## config.mk

```make
export PLATFORM = asap7
export DESIGN_NAME = pipe_hazard_ctrl_flat
export DESIGN_NICKNAME = d
export VERILOG_FILES = /design/src/rtl/pipe_hazard_ctrl_if.sv /design/src/rtl/pipe_hazard_ctrl.sv /design/src/flat_wrapper.sv
export SDC_FILE = /design/constraint.sdc
export NUM_CORES = 1
export LEC_CHECK = 0
export ABC_AREA = 1
export BUFFER_PORTS_ARGS = -buffer_cell BUFx4_ASAP7_75t_R
export CAP_MARGIN = 25
export CORE_MARGIN = 1
export CORE_UTILIZATION = 30
export CORNER = TC
export CTS_CLUSTER_DIAMETER = 15
export DETAILED_ROUTE_END_ITERATION = 8
export PLACE_DENSITY = 0.51
export SLEW_MARGIN = 30
export SYNTH_ARGS = -nofsm -noshare
export SYNTH_HDL_FRONTEND = slang
export SYNTH_SLANG_ARGS = --single-unit
```

## constraint.sdc

```tcl
# times in ps, capacitances in fF
create_clock -name clock -period 740 [get_ports clock]
set_input_delay 148 -clock clock [delete_from_list [all_inputs] [get_ports clock]]
set_output_delay 148 -clock clock [all_outputs]
set_load 2 [all_outputs]
```

## src/rtl/pipe_hazard_ctrl_if.sv

```systemverilog
// Hazard-control bundle between the 5-stage datapath and pipe_hazard_ctrl.
// master = datapath side, slave = hazard controller side.
interface pipe_hazard_ctrl_if #(
  parameter int REG_AW   = 5,
  parameter int STALL_CW = 16
);
  // datapath -> controller
  logic              if_halt_insn;
  logic [REG_AW-1:0] id_rs1;
  logic [REG_AW-1:0] id_rs2;
  logic              id_use_rs1;
  logic              id_use_rs2;
  logic              id_branch;
  logic              id_branch_taken;
  logic [REG_AW-1:0] ex_rs1;
  logic [REG_AW-1:0] ex_rs2;
  logic [REG_AW-1:0] ex_rd;
  logic              ex_regwrite;
  logic              ex_memread;
  logic [REG_AW-1:0] mem_rd;
  logic              mem_regwrite;
  logic              mem_memread;
  logic              mem_memwrite;
  logic [REG_AW-1:0] wb_rd;
  logic              wb_regwrite;

  // controller -> datapath
  logic                pc_write;
  logic                if_id_write;
  logic                if_id_flush;
  logic                id_ex_bubble;
  logic                pipe_freeze;
  logic [1:0]          fwd_a;
  logic [1:0]          fwd_b;
  logic [1:0]          id_fwd_a;
  logic [1:0]          id_fwd_b;
  logic                halted;
  logic [STALL_CW-1:0] stall_count;

  modport master (
    output if_halt_insn, id_rs1, id_rs2, id_use_rs1, id_use_rs2,
           id_branch, id_branch_taken, ex_rs1, ex_rs2, ex_rd,
           ex_regwrite, ex_memread, mem_rd, mem_regwrite, mem_memread,
           mem_memwrite, wb_rd, wb_regwrite,
    input  pc_write, if_id_write, if_id_flush, id_ex_bubble, pipe_freeze,
           fwd_a, fwd_b, id_fwd_a, id_fwd_b, halted, stall_count
  );

  modport slave (
    input  if_halt_insn, id_rs1, id_rs2, id_use_rs1, id_use_rs2,
           id_branch, id_branch_taken, ex_rs1, ex_rs2, ex_rd,
           ex_regwrite, ex_memread, mem_rd, mem_regwrite, mem_memread,
           mem_memwrite, wb_rd, wb_regwrite,
    output pc_write, if_id_write, if_id_flush, id_ex_bubble, pipe_freeze,
           fwd_a, fwd_b, id_fwd_a, id_fwd_b, halted, stall_count
  );
endinterface

```

## src/rtl/pipe_hazard_ctrl.sv

```systemverilog
// Hazard, forwarding and pipeline-control block for the 5-stage RISC-V core.
// Covers load-use / branch-operand stalls, EX and ID forwarding, multi-cycle
// data-memory freeze, an interlock-only mode, a halt/drain sequence and a
// saturating stall counter.
//
// state      | meaning
// -----------+------------------------------------------------------------
// ST_RUN     | normal issue; hazards, forwarding and flushes active
// ST_DRAIN   | halt word seen; fetch stopped, older insns drain out
// ST_HALTED  | pipeline empty; core parked until reset
module pipe_hazard_ctrl #(
  parameter int REG_AW     = 5,
  parameter int MEM_LAT    = 1,
  parameter int HALT_DRAIN = 4,
  parameter int FWD_EN     = 1,
  parameter int STALL_CW   = 16
) (
  input  logic              clock,
  input  logic              reset,
  pipe_hazard_ctrl_if.slave hz_if
);

  localparam int CNT_W = (MEM_LAT > 1) ? $clog2(MEM_LAT) : 1;
  localparam logic [CNT_W-1:0] CNT_LAST = CNT_W'(MEM_LAT - 1);
  localparam int DRN_W = (HALT_DRAIN > 1) ? $clog2(HALT_DRAIN) : 1;
  localparam logic [DRN_W-1:0] DRN_LOAD = DRN_W'(HALT_DRAIN - 1);

  localparam logic [1:0] ST_RUN    = 2'd0;
  localparam logic [1:0] ST_DRAIN  = 2'd1;
  localparam logic [1:0] ST_HALTED = 2'd2;

  logic [1:0]          state_q, state_d;
  logic [CNT_W-1:0]    mcnt_q, mcnt_d;
  logic [DRN_W-1:0]    drain_q, drain_d;
  logic [STALL_CW-1:0] stall_cnt_q, stall_cnt_d;

  logic       ex_hit, mem_hit, wb_hit;
  logic       hz_raw, hz;
  logic       mem_op, freeze;
  logic       flush_run;
  logic [1:0] fwd_a_c, fwd_b_c, id_fwd_a_c, id_fwd_b_c;

  // x0 is hard-wired zero, so it never creates a dependency
  function automatic logic reg_match(input logic [REG_AW-1:0] a,
                                     input logic [REG_AW-1:0] b);
    return (a == b) && (a != '0);
  endfunction

  // Loads still in MEM have no data yet, so they are skipped as a source
  function automatic logic [1:0] fwd_sel(input logic [REG_AW-1:0] rs,
                                         input logic [REG_AW-1:0] m_rd,
                                         input logic              m_rw,
                                         input logic              m_mr,
                                         input logic [REG_AW-1:0] w_rd,
                                         input logic              w_rw);
    if (m_rw && !m_mr && reg_match(m_rd, rs)) return 2'b10;
    else if (w_rw && reg_match(w_rd, rs))     return 2'b01;
    else                                      return 2'b00;
  endfunction

  // RAW detection against each older stage, gated by which sources ID reads
  always_comb begin
    ex_hit  = (hz_if.id_use_rs1 && reg_match(hz_if.ex_rd,  hz_if.id_rs1)) ||
              (hz_if.id_use_rs2 && reg_match(hz_if.ex_rd,  hz_if.id_rs2));
    mem_hit = (hz_if.id_use_rs1 && reg_match(hz_if.mem_rd, hz_if.id_rs1)) ||
              (hz_if.id_use_rs2 && reg_match(hz_if.mem_rd, hz_if.id_rs2));
    wb_hit  = (hz_if.id_use_rs1 && reg_match(hz_if.wb_rd,  hz_if.id_rs1)) ||
              (hz_if.id_use_rs2 && reg_match(hz_if.wb_rd,  hz_if.id_rs2));
    if (FWD_EN != 0) begin
      // Only cases that forwarding cannot cover: load data not ready, or a
      // branch compare in ID needing a result still in EX or a load in MEM
      hz_raw = (hz_if.ex_memread && ex_hit) ||
               (hz_if.id_branch && hz_if.ex_regwrite && ex_hit) ||
               (hz_if.id_branch && hz_if.mem_memread && mem_hit);
    end else begin
      // Interlock mode: wait until the producer has fully left WB
      hz_raw = (hz_if.ex_regwrite  && ex_hit) ||
               (hz_if.mem_regwrite && mem_hit) ||
               (hz_if.wb_regwrite  && wb_hit);
    end
  end

  // Operand forwarding selects for EX and for the ID branch comparator
  always_comb begin
    fwd_a_c    = 2'b00;
    fwd_b_c    = 2'b00;
    id_fwd_a_c = 2'b00;
    id_fwd_b_c = 2'b00;
    if (FWD_EN != 0) begin
      fwd_a_c    = fwd_sel(hz_if.ex_rs1, hz_if.mem_rd, hz_if.mem_regwrite,
                           hz_if.mem_memread, hz_if.wb_rd, hz_if.wb_regwrite);
      fwd_b_c    = fwd_sel(hz_if.ex_rs2, hz_if.mem_rd, hz_if.mem_regwrite,
                           hz_if.mem_memread, hz_if.wb_rd, hz_if.wb_regwrite);
      id_fwd_a_c = fwd_sel(hz_if.id_rs1, hz_if.mem_rd, hz_if.mem_regwrite,
                           hz_if.mem_memread, hz_if.wb_rd, hz_if.wb_regwrite);
      id_fwd_b_c = fwd_sel(hz_if.id_rs2, hz_if.mem_rd, hz_if.mem_regwrite,
                           hz_if.mem_memread, hz_if.wb_rd, hz_if.wb_regwrite);
    end
  end

  // Memory-latency freeze: the op holds MEM until its last latency cycle
  always_comb begin
    mem_op    = hz_if.mem_memread || hz_if.mem_memwrite;
    freeze    = mem_op && (mcnt_q != CNT_LAST);
    mcnt_d    = freeze ? (mcnt_q + CNT_W'(1)) : '0;
    hz        = hz_raw && !freeze;
    flush_run = hz_if.id_branch_taken && !hz && !freeze;
  end

  // Halt/drain sequencing; the drain timer pauses while memory is frozen
  always_comb begin
    state_d = state_q;
    drain_d = drain_q;
    case (state_q)
      ST_RUN: begin
        // a halt word behind a taken branch is wrong-path and is ignored
        if (hz_if.if_halt_insn && !freeze && !hz && !flush_run) begin
          state_d = ST_DRAIN;
          drain_d = DRN_LOAD;
        end
      end
      ST_DRAIN: begin
        if (!freeze) begin
          if (drain_q == '0) state_d = ST_HALTED;
          else               drain_d = drain_q - DRN_W'(1);
        end
      end
      ST_HALTED: state_d = ST_HALTED;
      default:   state_d = ST_RUN;
    endcase
  end

  // Stall statistics count only while running and stick at all-ones
  always_comb begin
    stall_cnt_d = stall_cnt_q;
    if ((state_q == ST_RUN) && (freeze || hz) && (stall_cnt_q != '1))
      stall_cnt_d = stall_cnt_q + STALL_CW'(1);
  end

  // Pipeline control outputs; priority freeze > hazard > flush
  always_comb begin
    hz_if.pc_write     = 1'b1;
    hz_if.if_id_write  = 1'b1;
    hz_if.if_id_flush  = 1'b0;
    hz_if.id_ex_bubble = 1'b0;
    hz_if.pipe_freeze  = freeze;
    hz_if.fwd_a        = fwd_a_c;
    hz_if.fwd_b        = fwd_b_c;
    hz_if.id_fwd_a     = id_fwd_a_c;
    hz_if.id_fwd_b     = id_fwd_b_c;
    if (!reset) begin
      // hold the front end and inject bubbles for as long as reset is low
      hz_if.pc_write     = 1'b0;
      hz_if.if_id_write  = 1'b0;
      hz_if.id_ex_bubble = 1'b1;
      hz_if.pipe_freeze  = 1'b0;
      hz_if.fwd_a        = 2'b00;
      hz_if.fwd_b        = 2'b00;
      hz_if.id_fwd_a     = 2'b00;
      hz_if.id_fwd_b     = 2'b00;
    end else begin
      case (state_q)
        ST_RUN: begin
          hz_if.pc_write     = !freeze && !hz;
          hz_if.if_id_write  = !freeze && !hz;
          hz_if.id_ex_bubble = hz;
          hz_if.if_id_flush  = flush_run;
        end
        ST_DRAIN: begin
          hz_if.pc_write     = 1'b0;
          hz_if.if_id_write  = 1'b0;
          hz_if.id_ex_bubble = hz;
          hz_if.if_id_flush  = !freeze;
        end
        default: begin
          hz_if.pc_write     = 1'b0;
          hz_if.if_id_write  = 1'b0;
          hz_if.id_ex_bubble = 1'b1;
        end
      endcase
    end
  end

  assign hz_if.halted      = (state_q == ST_HALTED);
  assign hz_if.stall_count = stall_cnt_q;

  // State registers
  always_ff @(posedge clock or negedge reset) begin
    if (!reset) begin
      state_q     <= ST_RUN;
      mcnt_q      <= '0;
      drain_q     <= '0;
      stall_cnt_q <= '0;
    end else begin
      state_q     <= state_d;
      mcnt_q      <= mcnt_d;
      drain_q     <= drain_d;
      stall_cnt_q <= stall_cnt_d;
    end
  end

endmodule

```

## src/flat_wrapper.sv

```systemverilog
// flat-port wrapper written by rule: the top's interface ports become plain ports
module pipe_hazard_ctrl_flat 
#(
  parameter int REG_AW     = 5,
  parameter int MEM_LAT    = 1,
  parameter int HALT_DRAIN = 4,
  parameter int FWD_EN     = 1,
  parameter int STALL_CW   = 16
)
  (clock, reset, hz_if_if_halt_insn, hz_if_id_rs1, hz_if_id_rs2, hz_if_id_use_rs1, hz_if_id_use_rs2, hz_if_id_branch, hz_if_id_branch_taken, hz_if_ex_rs1, hz_if_ex_rs2, hz_if_ex_rd, hz_if_ex_regwrite, hz_if_ex_memread, hz_if_mem_rd, hz_if_mem_regwrite, hz_if_mem_memread, hz_if_mem_memwrite, hz_if_wb_rd, hz_if_wb_regwrite, hz_if_pc_write, hz_if_if_id_write, hz_if_if_id_flush, hz_if_id_ex_bubble, hz_if_pipe_freeze, hz_if_fwd_a, hz_if_fwd_b, hz_if_id_fwd_a, hz_if_id_fwd_b, hz_if_halted, hz_if_stall_count);
  pipe_hazard_ctrl_if #(.REG_AW(REG_AW), .STALL_CW(STALL_CW)) hz_if_i ();
  input  logic clock;
  input  logic reset;
  input wire logic [$bits(hz_if_i.if_halt_insn)-1:0] hz_if_if_halt_insn;
  input wire logic [$bits(hz_if_i.id_rs1)-1:0] hz_if_id_rs1;
  input wire logic [$bits(hz_if_i.id_rs2)-1:0] hz_if_id_rs2;
  input wire logic [$bits(hz_if_i.id_use_rs1)-1:0] hz_if_id_use_rs1;
  input wire logic [$bits(hz_if_i.id_use_rs2)-1:0] hz_if_id_use_rs2;
  input wire logic [$bits(hz_if_i.id_branch)-1:0] hz_if_id_branch;
  input wire logic [$bits(hz_if_i.id_branch_taken)-1:0] hz_if_id_branch_taken;
  input wire logic [$bits(hz_if_i.ex_rs1)-1:0] hz_if_ex_rs1;
  input wire logic [$bits(hz_if_i.ex_rs2)-1:0] hz_if_ex_rs2;
  input wire logic [$bits(hz_if_i.ex_rd)-1:0] hz_if_ex_rd;
  input wire logic [$bits(hz_if_i.ex_regwrite)-1:0] hz_if_ex_regwrite;
  input wire logic [$bits(hz_if_i.ex_memread)-1:0] hz_if_ex_memread;
  input wire logic [$bits(hz_if_i.mem_rd)-1:0] hz_if_mem_rd;
  input wire logic [$bits(hz_if_i.mem_regwrite)-1:0] hz_if_mem_regwrite;
  input wire logic [$bits(hz_if_i.mem_memread)-1:0] hz_if_mem_memread;
  input wire logic [$bits(hz_if_i.mem_memwrite)-1:0] hz_if_mem_memwrite;
  input wire logic [$bits(hz_if_i.wb_rd)-1:0] hz_if_wb_rd;
  input wire logic [$bits(hz_if_i.wb_regwrite)-1:0] hz_if_wb_regwrite;
  output wire logic [$bits(hz_if_i.pc_write)-1:0] hz_if_pc_write;
  output wire logic [$bits(hz_if_i.if_id_write)-1:0] hz_if_if_id_write;
  output wire logic [$bits(hz_if_i.if_id_flush)-1:0] hz_if_if_id_flush;
  output wire logic [$bits(hz_if_i.id_ex_bubble)-1:0] hz_if_id_ex_bubble;
  output wire logic [$bits(hz_if_i.pipe_freeze)-1:0] hz_if_pipe_freeze;
  output wire logic [$bits(hz_if_i.fwd_a)-1:0] hz_if_fwd_a;
  output wire logic [$bits(hz_if_i.fwd_b)-1:0] hz_if_fwd_b;
  output wire logic [$bits(hz_if_i.id_fwd_a)-1:0] hz_if_id_fwd_a;
  output wire logic [$bits(hz_if_i.id_fwd_b)-1:0] hz_if_id_fwd_b;
  output wire logic [$bits(hz_if_i.halted)-1:0] hz_if_halted;
  output wire logic [$bits(hz_if_i.stall_count)-1:0] hz_if_stall_count;
  assign hz_if_i.if_halt_insn = hz_if_if_halt_insn;
  assign hz_if_i.id_rs1 = hz_if_id_rs1;
  assign hz_if_i.id_rs2 = hz_if_id_rs2;
  assign hz_if_i.id_use_rs1 = hz_if_id_use_rs1;
  assign hz_if_i.id_use_rs2 = hz_if_id_use_rs2;
  assign hz_if_i.id_branch = hz_if_id_branch;
  assign hz_if_i.id_branch_taken = hz_if_id_branch_taken;
  assign hz_if_i.ex_rs1 = hz_if_ex_rs1;
  assign hz_if_i.ex_rs2 = hz_if_ex_rs2;
  assign hz_if_i.ex_rd = hz_if_ex_rd;
  assign hz_if_i.ex_regwrite = hz_if_ex_regwrite;
  assign hz_if_i.ex_memread = hz_if_ex_memread;
  assign hz_if_i.mem_rd = hz_if_mem_rd;
  assign hz_if_i.mem_regwrite = hz_if_mem_regwrite;
  assign hz_if_i.mem_memread = hz_if_mem_memread;
  assign hz_if_i.mem_memwrite = hz_if_mem_memwrite;
  assign hz_if_i.wb_rd = hz_if_wb_rd;
  assign hz_if_i.wb_regwrite = hz_if_wb_regwrite;
  assign hz_if_pc_write = hz_if_i.pc_write;
  assign hz_if_if_id_write = hz_if_i.if_id_write;
  assign hz_if_if_id_flush = hz_if_i.if_id_flush;
  assign hz_if_id_ex_bubble = hz_if_i.id_ex_bubble;
  assign hz_if_pipe_freeze = hz_if_i.pipe_freeze;
  assign hz_if_fwd_a = hz_if_i.fwd_a;
  assign hz_if_fwd_b = hz_if_i.fwd_b;
  assign hz_if_id_fwd_a = hz_if_i.id_fwd_a;
  assign hz_if_id_fwd_b = hz_if_i.id_fwd_b;
  assign hz_if_halted = hz_if_i.halted;
  assign hz_if_stall_count = hz_if_i.stall_count;
  pipe_hazard_ctrl #(.REG_AW(REG_AW), .MEM_LAT(MEM_LAT), .HALT_DRAIN(HALT_DRAIN), .FWD_EN(FWD_EN), .STALL_CW(STALL_CW)) u_core (.clock(clock), .reset(reset), .hz_if(hz_if_i));
endmodule
```

==> metrics.md, run 1 <==
| Metric | Value |
|---|---|
| Crit path DAT | `371 ps` |
| Actual slew at the worst max-slew pin | `178 ps` |
| Dominant register cell in the synthesized netlist | `DFFASRHQNx1_ASAP7_75t_R` |
| Unrepaired setup endpoints after global routing | `false` |
| Total M4 wirelength after detailed routing | `69 um` |
| Post-layout utilization of the core | `39.8%` |
| Routed vias | `2597` |
| Weighted congestion at the end of routability-driven global placement | `0.521` |
| Post-synth top area cell | `DFFASRHQNx1_ASAP7_75t_R` |
| Total power density per cell area | `1440 nW/um2` |
| I/O pin count | `78` |
| Number of pins with negative max-slew slack in the final report | `0` |
| Gate count of the mapped netlist | `279` |
| Instance area at placement | `44.9 um2` |
| Mean instance size in the synthesized netlist | `0.127 um2` |
| Filler cells | `615` |
| Maximum number of pins on one net before global-route repair | `28` |
| Initial standard-cell utilization of the core | `31.0%` |
| Share of the synthesized area in the top cell type | `21.5%` |
| Placed Instances | `442` |
| Count of state elements after synthesis | `20` |
| Flop pwr share | `27.6%` |
| Leading cell types by count after synthesis | `INVx1_ASAP7_75t_R (51), OAI21x1_ASAP7_75t_R (27), NAND2x1_ASAP7_75t_R (23)` |
| Classification of the worst setup path | `input port to primary output` |
| Leakage component of the power | `38.7 nW` |
| Number of nets in the final layout | `417` |
| Cell with the most instances after synthesis | `INVx1_ASAP7_75t_R` |
| Vias in the first global route | `2578` |
| Aggregate global routing overflow | `0` |
| Proportion of power drawn by the clock network | `28.7%` |
| Seq/Total Area, Yosys | `21.5%` |
| Clock buffers created by TritonCTS | `3` |
| Comb pwr share | `43.7%` |
| Count of unresolved DRC violations after routing | `0` |
| Rows | `39` |
| Vertical extent of the die | `12.8 um` |
| Drt first pass iters | `4` |
| Skew-Pair Late Insertion Delay | `53 ps` |
| Number of hold buffers added after cts | `0` |
| Number of resized instances in the post-cts repair step | `0` |
| CTS tree | `built` |
| Fraction of synthesis flops using an asynchronous set or reset pin | `100%` |
| Input/output buffers | `75` |
| Number of setup violations in the final report | `0` |
| Setup slack on the worst flop-to-flop path | `382 ps` |
| Vias/cell | `5.82` |
| Count of different cell masters after synthesis | `37` |
| Fraction of power spent switching nets | `36.9%` |
| Root buf cell | `BUFx4_ASAP7_75t_R` |
| Sw Pwr | `0.0000241 W` |
| Routed length per placed instance | `1.71 um` |
| Top cells by area in the synthesized netlist | `DFFASRHQNx1_ASAP7_75t_R (21%), XOR2x2_ASAP7_75t_R (9.1%), OAI21x1_ASAP7_75t_R (8.9%)` |
| Clock Sink Count | `20` |
| Final critical-path required period | `519 ps` |
| M2 WL | `296 um` |
| Detailed placement HPWL | `656 um` |
| Worst VDD drop | `0.805 mV` |
| Internal Pwr Total | `0.0000412 W` |
| Area delta synth->final | `28.3%` |
| Achievable frequency | `1930 MHz` |
| Post-CTS setup buffers | `0` |
| Class of the tightest hold or removal check | `flip-flop to flip-flop` |
| Share of final-layout standard cells stronger than drive strength 1 | `41.0%` |
| Global-route wire length before repair | `1220 um` |
| Final hold violations | `0` |
| Non-filler instance count after layout | `446` |
| Sum Neg Setup Slack | `0 ps` |
| Routed M3 length | `370 um` |
| Width of the die | `12.8 um` |
| Area of the die | `165 um2` |
| H-tree levels | `1` |
| Worst slew margin | `44.5%` |
| First DRT Iteration DRCs | `41` |
| Global Route Usage Sum | `5.74%` |
| Clock-pin slew on the worst setup and hold paths | `25 ps` |
| Run status | `complete, no violations` |
| Total design power | `0.0000653 W` |
| Non-Filler Cell Area, Final | `45.3 um2` |
| Post-Syn Area | `35.3 um2` |
| CTS Buffer Depth | `2` |
| Critical Path Fanout Max | `3` |
| Maximum capacitance violations | `0` |
| Kind of end point of the critical path | `primary output` |
| Type of origin of the critical path | `input port` |
| Total routed wirelength | `761 um` |
| Post-DRT Antenna Nets | `0` |
| Total number of yosys warnings | `1` |
| Core box area | `114 um2` |
| Ant. Diodes | `0` |
| Period Utilization, post-route | `70.2%` |
| Setup clock skew after layout | `3.62 ps` |
| Worst endpoint required time | `592 ps` |
-- final timing paths --
check / startpoint / endpoint / cells past startpoint
max: hz_if_id_rs2[3] / hz_if_if_id_flush / 11
min: u_core.drain_q[1] / u_core.drain_q[1] / 1
max reg2reg: u_core.hz_if.stall_count[1] / u_core.hz_if.stall_count[13] / 8
min reg2reg: u_core.drain_q[1] / u_core.drain_q[1] / 1
max in group asynchronous: reset / u_core.hz_if.stall_count[13] / 1
min in group asynchronous: reset / u_core.hz_if.stall_count[6] / 1
-- worst max-delay path, cell delays in order --
cell	delay, ps
BUFx4_ASAP7_75t_R	25
INVx1_ASAP7_75t_R	19
OA22x2_ASAP7_75t_R	28
AND3x1_ASAP7_75t_R	25
NAND2x1_ASAP7_75t_R	11
AOI21x1_ASAP7_75t_R	19
INVx1_ASAP7_75t_R	16
NAND2x1_ASAP7_75t_R	17
NOR2x1_ASAP7_75t_R	12
OA21x2_ASAP7_75t_R	24
BUFx4_ASAP7_75t_R	27
-- area by class of cell --
class / count / area [um2] / share of cell area [%]
multi-input cells: 192 / 23.9 / 52.9
repair buffers: 75 / 7.65 / 16.9
flip-flops and latches: 20 / 7.58 / 16.7
inverters: 56 / 2.54 / 5.60
well taps: 78 / 2.27 / 5.02
tie cells: 21 / 0.919 / 2.03
clock buffers: 3 / 0.306 / 0.676
clock inverters: 1 / 0.0729 / 0.161
-- state kept, by name, indices dropped and copies added, names as in the netlist --
register / count
u_core.hz_if.stall_count: 16
u_core.drain_q: 2
u_core.state_q: 2
-- power by group through the flow --
stage,Sequential (W),Combinational (W),Clock [W]
final,0.0000180,0.0000285,0.0000188
after global routing,0.0000180,0.0000300,0.0000201
after CTS,0.0000180,0.0000287,0.0000192
after detailed placement,0.0000186,0.0000287,0
after global placement,0.0000186,0.0000286,0
after floorplan,0.0000186,0.0000178,0
-- cells in the final DEF, fill, tap and decap left out, types with 2 or more instances in the layout --
cell / instances
NOR2x1_ASAP7_75t_R: 20
NOR3x1_ASAP7_75t_R: 2
OAI22x1_ASAP7_75t_R: 2
XNOR2x1_ASAP7_75t_R: 8
AO21x1_ASAP7_75t_R: 5
NAND2x1_ASAP7_75t_R: 23
NOR2x2_ASAP7_75t_R: 2
INVx2_ASAP7_75t_R: 4
OA211x2_ASAP7_75t_R: 3
XNOR2x2_ASAP7_75t_R: 17
AND3x1_ASAP7_75t_R: 5
OA21x2_ASAP7_75t_R: 8
AND4x1_ASAP7_75t_R: 4
TIEHIx1_ASAP7_75t_R: 20
NOR3x2_ASAP7_75t_R: 3
AOI22x1_ASAP7_75t_R: 3
OR5x1_ASAP7_75t_R: 2
XOR2x2_ASAP7_75t_R: 20
AO221x1_ASAP7_75t_R: 2
BUFx4_ASAP7_75t_R: 78
AOI21x1_ASAP7_75t_R: 7
AND5x1_ASAP7_75t_R: 6
DFFASRHQNx1_ASAP7_75t_R: 20
INVx3_ASAP7_75t_R: 2
AND2x2_ASAP7_75t_R: 10
NAND3x1_ASAP7_75t_R: 5
NAND3x2_ASAP7_75t_R: 2
OR3x1_ASAP7_75t_R: 3
OAI21x1_ASAP7_75t_R: 27
INVx1_ASAP7_75t_R: 51
-- per-layer routing --
metal,GRT usage (%),part of all wire [%],vias to the layer above
M7,0,0,-
M6,0,0,0
M5,1.55,3.3,0
M4,2.05,9.1,33
M3,11.8,49,140
M2,12.5,39,1386
M1,-,-,1038
-- metrics by stage --
step                      setup WS [ps]  hold WS, ps
after floorplan                     257         61.9
after global placement              220         65.2
after detailed placement            218         65.6
after CTS                           218         64.2
after global routing                207         65.8
final                               221         63.8
-- kinds of logic (layout without fill, tap and decap cells) --
family / Yosys count / after routing / synth area share (%)
AO/OA/AOI/OAI: 59 / 59 / 19.6
XOR/XNOR: 45 / 45 / 20.8
buffers and inverters: 65 / 135 / 10.5
flip-flops: 20 / 20 / 21.5
other: 2 / 21 / 0.248
AND/OR/NAND/NOR: 88 / 88 / 27.5
(Power assumes the default switching activity.)
==> run 2, diff against run 1 <==
==> constraint.sdc (replaced) <==
# times in ps, capacitances in fF
create_clock -name clock -period 519 [get_ports clock]
set_input_delay 103.8 -clock clock [delete_from_list [all_inputs] [get_ports clock]]
set_output_delay 103.8 -clock clock [all_outputs]
set_load 2 [all_outputs]
==> run 2 against run 1 <==
Compared with the run above:
- sequential cell count is the same
- core utilization is 0.090 points higher
- routed wire length rose by 1.4%
- final cell count is 0.22% higher
- die area is the same
- sequential share of layout area is essentially flat
- global-route usage increased by 0.059 points
- register-to-register slack got worse by 220 ps
- count of clock-buffer cells in the layout unchanged
- combinational power grew 44%
- critical path type unchanged
- largest power group unchanged
==> metrics.md, run 2 (synthesis results as in run 1) <==
| Metric | Value |
|---|---|
| Maximum number of pins on one net before global-route repair | `26 (-7.1%)` |
| Run status | `complete, no violations` |
| Achievable frequency | `2290 MHz` |
| Period Utilization, post-route | `84.0%` |
| Total routed wirelength | `772 um (+1.4%)` |
| I/O pin count | `78 (unchanged)` |
| Most common library cell in the layout ignoring fill and taps | `BUFx4_ASAP7_75t_R` |
| Total power density per cell area | `2010 nW/um2 (+39%)` |
| Aggregate global routing overflow | `0 (unchanged)` |
| M4 usage | `2.13% (+0.072 points)` |
| CP max stage cell | `OA22x2_ASAP7_75t_R` |
| Number of hold buffers added after cts | `0 (unchanged)` |
| First DRT Iteration DRCs | `38 (-7.3%)` |
| Core box area | `114 um2 (unchanged)` |
| Vias in the first global route | `2648 (+2.7%)` |
| Vias/cell | `5.72 (-1.8%)` |
| Drt first pass iters | `4 (unchanged)` |
| Number of resized instances in the post-cts repair step | `0 (unchanged)` |
| Clock buffers created by TritonCTS | `3 (unchanged)` |
| Post-route worst hold slack | `64.2 ps (+0.408 ps)` |
| Final hold violations | `0 (unchanged)` |
| Clock-pin slew on the worst setup and hold paths | `23 ps (about the same)` |
| Leading cell types in the layout, fill and taps excluded | `BUFx4_ASAP7_75t_R (78), INVx1_ASAP7_75t_R (51), OAI21x1_ASAP7_75t_R (27)` |
| Detailed placement HPWL | `678 um (+3.3%)` |
| Worst path cell trace | `BUFx4, INVx1, OA22x2, AND3x1, NAND2x1, AOI21x1, INVx1, NAND2x1, NOR2x1, OA21x2, BUFx4` |
| Initial standard-cell utilization of the core | `31.0% (unchanged)` |
| Classification of the worst setup path | `input port to primary output` |
| Number of pins with negative max-slew slack in the final report | `0 (unchanged)` |
| Clock Sink Count | `20 (unchanged)` |
| Worst slew margin | `70.0% (+25 points)` |
| Root buf cell | `BUFx4_ASAP7_75t_R` |
| Post-DRT Antenna Nets | `0 (unchanged)` |
| Final critical-path required period | `436 ps` |
| Kind of end point of the critical path | `primary output` |
| Ant. Diodes | `0 (unchanged)` |
| Vertical extent of the die | `12.8 um (unchanged)` |
| Number of nets in the final layout | `419 (+0.48%)` |
| Worst path max stage delay | `28 ps (about the same)` |
| Area delta synth->final | `28.6%` |
| Critical Path Fanout Max | `3 (unchanged)` |
| Non-Filler Cell Area, Final | `45.4 um2 (+0.23%)` |
| Placed Instances | `444 (+0.45%)` |
| Skew-Pair Late Insertion Delay | `53 ps (about the same)` |
| Family with the most delay on the worst path | `buffers and inverters` |
| Filler cells | `614 (-0.16%)` |
| Number of setup violations in the final report | `0 (unchanged)` |
| CTS tree | `built` |
| Actual slew at the worst max-slew pin | `96.1 ps (-81.5 ps)` |
| Routed vias | `2555 (-1.6%)` |
| Non-filler instance count after layout | `447 (+0.22%)` |
| Share of final-layout standard cells stronger than drive strength 1 | `41.2% (+0.16 points)` |
| M3 Track Usage GR | `12.2% (+0.39 points)` |
| Global-route wire length before repair | `1240 um (+1.7%)` |
| Flip-flop count of the largest register after layout | `16 (unchanged)` |
| Setup clock skew after layout | `3.30 ps (-0.321 ps)` |
| GRT busiest layer | `M2` |
| Class of the tightest hold or removal check | `flip-flop to flip-flop` |
| Area of the die | `165 um2 (unchanged)` |
| Worst VDD drop | `1.17 mV (+45%)` |
| Count of unresolved DRC violations after routing | `0 (unchanged)` |
| Input/output buffers | `75 (unchanged)` |
| CTS Buffer Depth | `2 (unchanged)` |
| H-tree levels | `1 (unchanged)` |
| Crit path DAT | `332 ps (-39 ps)` |
| Unrepaired setup endpoints after global routing | `false` |
| Worst endpoint required time | `415 ps (-177 ps)` |
| Type of origin of the critical path | `input port` |
| Leakage component of the power | `38.9 nW (+0.61%)` |
| Width of the die | `12.8 um (unchanged)` |
| Instance area at placement | `45.1 um2 (+0.39%)` |
| Routed length per placed instance | `1.73 um (+1.2%)` |
| Rows | `39 (unchanged)` |
| Global Route Usage Sum | `5.80% (+0.059 points)` |
| Post-CTS setup buffers | `0 (unchanged)` |
| Fraction of M2 tracks used by global routing | `12.4% (-0.14 points)` |
| Sum Neg Setup Slack | `0 ps (unchanged)` |
| Buf+Inv Stages, Crit Path | `4 (unchanged)` |
| Maximum capacitance violations | `0 (unchanged)` |
| Total design power | `0.0000912 W (+40%)` |
| Weighted congestion at the end of routability-driven global placement | `0.543 (+4.3%)` |
==> run 2: cell types whose count changed in the layout (fill, tap and decap cells not counted), sizes merged <==
cell / before / now
INV: 57 / 56
BUF: 78 / 80
==> run 2: path summary, 6_finish.rpt <==
kind                                              from                      endpoint  slack, ps  cells past startpoint
max in group asynchronous                        reset  u_core.hz_if.stall_count[14]        415                      2
hold reg to reg                      u_core.drain_q[1]             u_core.drain_q[1]         64                      1
hold / removal                       u_core.drain_q[1]             u_core.drain_q[1]         64                      1
setup reg to reg           u_core.hz_if.stall_count[1]   u_core.hz_if.stall_count[3]        164                      8
min in group asynchronous                        reset   u_core.hz_if.stall_count[5]         79                      2
setup / recovery                       hz_if_id_rs2[3]             hz_if_if_id_flush         83                     11
==> run 2: final cells by class <==
class | count | area (um2) | share of cell area [%]
multi-input combinational | 192 | 23.9 | 52.7
clock buffer | 3 | 0.306 | 0.675
tie | 21 | 0.919 | 2.02
sequential | 20 | 7.58 | 16.7
tap | 78 | 2.27 | 5.01
inverter | 56 | 2.54 | 5.59
timing repair buffer | 77 | 7.83 | 17.3
==> run 2: metal layers <==
layer	vias up	wire [um]
M4	35	66
M3	119	375
M5	0	28
M7	-	0
M2	1360	302
M6	0	0
M1	1041	-
==> run 2: stage by stage <==
step                utilization (%)  worst slack [ps]
detailed placement             39.6              82.4
global route                   39.9              73.9
finish                         39.9              83.0
global placement               39.6              84.0
CTS                            39.9              82.0
floorplan                         -               124
==> run 2: report_power, final <==
part           internal (W)  switching, W
registers         0.0000257             0
logic             0.0000218     0.0000190
clock network     0.0000106     0.0000140
==> run 2: worst register-to-register path, delay by kind of cell, from the launching register on <==
kind | cells | stage delay (ps)
AOI/OAI and AO/OA | 1 | 21
buffers and inverters | 1 | 30
DFF | 1 | 83
and+or+nand+nor | 6 | 204
==> run 3, diff against run 2 <==
--- a/config.mk
+++ b/config.mk
@@ -13,7 +13,7 @@
 export CORNER = TC
 export CTS_CLUSTER_DIAMETER = 15
 export DETAILED_ROUTE_END_ITERATION = 8
-export PLACE_DENSITY = 0.51
+export PLACE_DENSITY = 0.53
 export SLEW_MARGIN = 30
 export SYNTH_ARGS = -nofsm -noshare
 export SYNTH_HDL_FRONTEND = slang
==> constraint.sdc (replaced) <==
# times in ps, capacitances in fF
create_clock -name clock -period 350 [get_ports clock]
set_input_delay 70 -clock clock [delete_from_list [all_inputs] [get_ports clock]]
set_output_delay 70 -clock clock [all_outputs]
set_load 2 [all_outputs]
==> run 3 against run 2 <==
Compared with the run above:
- non-clock buffer count rose by 15
- via count rose by 3.6%
- register-to-register slack got worse by 120 ps
- core utilization rose by 1.5 points
- critical path depth fell by 1
- combinational power rose by 58%
- largest power group unchanged
==> metrics.md, run 3 (synthesis results as in run 1) <==
| Metric | Value |
|---|---|
| Run status | `complete, no violations` |
| CTS Buffer Depth | `2 (unchanged)` |
| Post-DRT Antenna Nets | `0 (unchanged)` |
| Most common library cell in the layout ignoring fill and taps | `BUFx4_ASAP7_75t_R` |
| Final critical-path required period | `342 ps` |
| Class of the tightest hold or removal check | `input port to asynchronous set/reset pin` |
| Startpoint of the worst register-to-register path | `u_core.hz_if.stall_count[0]` |
| Width of the die | `12.8 um (unchanged)` |
| I/O pin count | `78 (unchanged)` |
| Area of the die | `165 um2 (unchanged)` |
| Type of origin of the critical path | `input port` |
| Routed M3 length | `383 um (+2.1%)` |
| Number of setup violations in the final report | `0 (unchanged)` |
| Routed length per placed instance | `1.69 um (-2.3%)` |
| Number of hold buffers added after cts | `0 (unchanged)` |
| Share of final-layout standard cells stronger than drive strength 1 | `44.4% (+3.2 points)` |
| Total routed wirelength | `781 um (+1.2%)` |
| R2r worst-path depth | `8 (unchanged)` |
| Actual slew at the worst max-slew pin | `62.8 ps (-33.3 ps)` |
| Clock Sink Count | `20 (unchanged)` |
| Maximum number of pins on one net before global-route repair | `27 (+3.8%)` |
| Period Utilization, post-route | `97.7%` |
| Count of unresolved DRC violations after routing | `0 (unchanged)` |
| Pre-CTS setup slack | `-5.12 ps (-87.5 ps)` |
| Setup clock skew after layout | `3.20 ps (-0.0964 ps)` |
| Initial standard-cell utilization of the core | `31.0% (unchanged)` |
| Core box area | `114 um2 (unchanged)` |
| Aggregate global routing overflow | `0 (unchanged)` |
| Flip-flop count of the largest register after layout | `16 (unchanged)` |
| M2 WL | `292 um (-3.3%)` |
| Global Route Usage Sum | `5.95% (+0.15 points)` |
| Unrepaired setup endpoints after global routing | `true` |
| Detailed placement HPWL | `684 um (+0.84%)` |
| Classification of the worst setup path | `input port to primary output` |
| Clock-pin slew on the worst setup and hold paths | `25 ps (+2 ps)` |
| First DRT Iteration DRCs | `28 (-26%)` |
| Worst endpoint required time | `280 ps (-135 ps)` |
| Skew-Pair Late Insertion Delay | `54 ps (about the same)` |
| Setup slack on the worst flop-to-flop path | `43 ps (-122 ps)` |
| H-tree levels | `1 (unchanged)` |
| Kind of end point of the critical path | `primary output` |
| Filler cells | `595 (-3.1%)` |
| Area delta synth->final | `33.5%` |
| Crit path DAT | `272 ps (-60 ps)` |
| Critical Path Fanout Max | `3 (unchanged)` |
| Total design power | `0.000143 W (+56%)` |
| Achievable frequency | `2920 MHz` |
| Leakage component of the power | `41.7 nW (+7.2%)` |
| Drt first pass iters | `2 (-2)` |
| Root buf cell | `BUFx4_ASAP7_75t_R` |
| Routed vias | `2647 (+3.6%)` |
| FF-to-FF End | `u_core.hz_if.stall_count[8]` |
| Rows | `39 (unchanged)` |
| Vertical extent of the die | `12.8 um (unchanged)` |
| Vias in the first global route | `2723 (+2.8%)` |
| Leading cell types in the layout, fill and taps excluded | `BUFx4_ASAP7_75t_R (72), INVx1_ASAP7_75t_R (48), OAI21x1_ASAP7_75t_R (27)` |
| Ant. Diodes | `0 (unchanged)` |
| Total M4 wirelength after detailed routing | `79 um (+20%)` |
| Global-route wire length before repair | `1270 um (+2.0%)` |
| Vias/cell | `5.72 (about the same)` |
| Total power density per cell area | `3030 nW/um2 (+51%)` |
| Worst VDD drop | `1.74 mV (+49%)` |
| Weighted congestion at the end of routability-driven global placement | `0.530 (-2.5%)` |
| Input/output buffers | `75 (unchanged)` |
| Maximum capacitance violations | `0 (unchanged)` |
| Final hold violations | `0 (unchanged)` |
| Clock buffers created by TritonCTS | `3 (unchanged)` |
| CTS tree | `built` |
| Worst slew margin | `80.4% (+10 points)` |
| Number of pins with negative max-slew slack in the final report | `0 (unchanged)` |
| Worst Slack Setup Final | `8.02 ps (-74.9 ps)` |
| Number of nets in the final layout | `434 (+3.6%)` |
run 3: cell count changes in the layout (fill, tap and decap cells not counted), sizes merged:
cell / delta
BUF: +15
INV: +1
run 3: per-stage QoR:
step,utilization (%),cells,hold WS (ps),setup TNS (ps),instance area (um2)
floorplan,-,298,48.8,0,36.1
global placement,40.8,458,65.1,-4.61,46.4
detailed placement,40.8,458,65.5,-5.52,46.4
CTS,41.2,462,34.7,0,46.8
global route,41.4,463,33.5,-2.59,47.1
finish,41.4,463,33.6,0,47.1
run 3: critical path: stages:
cell	delay (ps)
BUFx4_ASAP7_75t_R	26
XNOR2x1_ASAP7_75t_R	22
NAND2x1_ASAP7_75t_R	15
NOR2x1_ASAP7_75t_R	17
NAND3x1_ASAP7_75t_R	22
AOI21x1_ASAP7_75t_R	16
INVx1_ASAP7_75t_R	15
NAND2x1_ASAP7_75t_R	14
OR3x1_ASAP7_75t_R	33
BUFx4f_ASAP7_75t_R	21
run 3: cell type report:
| type | instances | area (um2) | share of cell area, % |
|---|---|---|---|
| timing repair buffer | 92 | 9.40 | 20.0 |
| tie | 21 | 0.919 | 1.95 |
| tap | 78 | 2.27 | 4.83 |
| inverter | 56 | 2.61 | 5.54 |
| clock inverter | 1 | 0.0729 | 0.155 |
| multi-input combinational | 192 | 23.9 | 50.8 |
| sequential | 20 | 7.58 | 16.1 |
| clock buffer | 3 | 0.306 | 0.650 |
run 3: how the worst max path moves through the flow:
| stage | from | end | slack, ps | depth (start not counted) |
|---|---|---|---|---|
| after floorplan | hz_if_mem_rd[4] | hz_if_pc_write | 23 | 9 |
| after global placement | hz_if_ex_rd[1] | hz_if_if_id_flush | -4 | 11 |
| after detailed placement | hz_if_ex_rd[1] | hz_if_if_id_flush | -5 | 11 |
| after CTS | hz_if_ex_rd[1] | hz_if_if_id_flush | 1 | 11 |
| after global routing | hz_if_id_rs2[0] | hz_if_pc_write | -2 | 9 |
| final | hz_if_id_rs2[0] | hz_if_id_ex_bubble | 8 | 10 |
run 3: where the power goes:
group / switching, W / internal, W / leakage (nW) / total [W]
combinational: 0.0000291 / 0.0000353 / 38.4 / 0.0000645
clock: 0.0000232 / 0.0000168 / 0.435 / 0.0000400
sequential: 0 / 0.0000381 / 2.93 / 0.0000381
total: 0.0000523 / 0.0000902 / 41.7 / 0.000143
run 3: what timing repair did:
action,4_1_cts,5_1_grt
pin swaps,0,15
setup buffers,0,1
endpoints found under the setup margin,2,3
gates resized for setup,2,10
run 3: routing by layer:
layer  vias to the layer above  global-route usage [%]  part of all wire, %
M7                           -                       0                    0
M6                           0                       0                    0
M5                           0                    1.62                  3.3
M4                          33                    2.22                   10
M3                         131                    11.9                   49
M2                        1414                    13.2                   37
M1                        1069                       -                    -
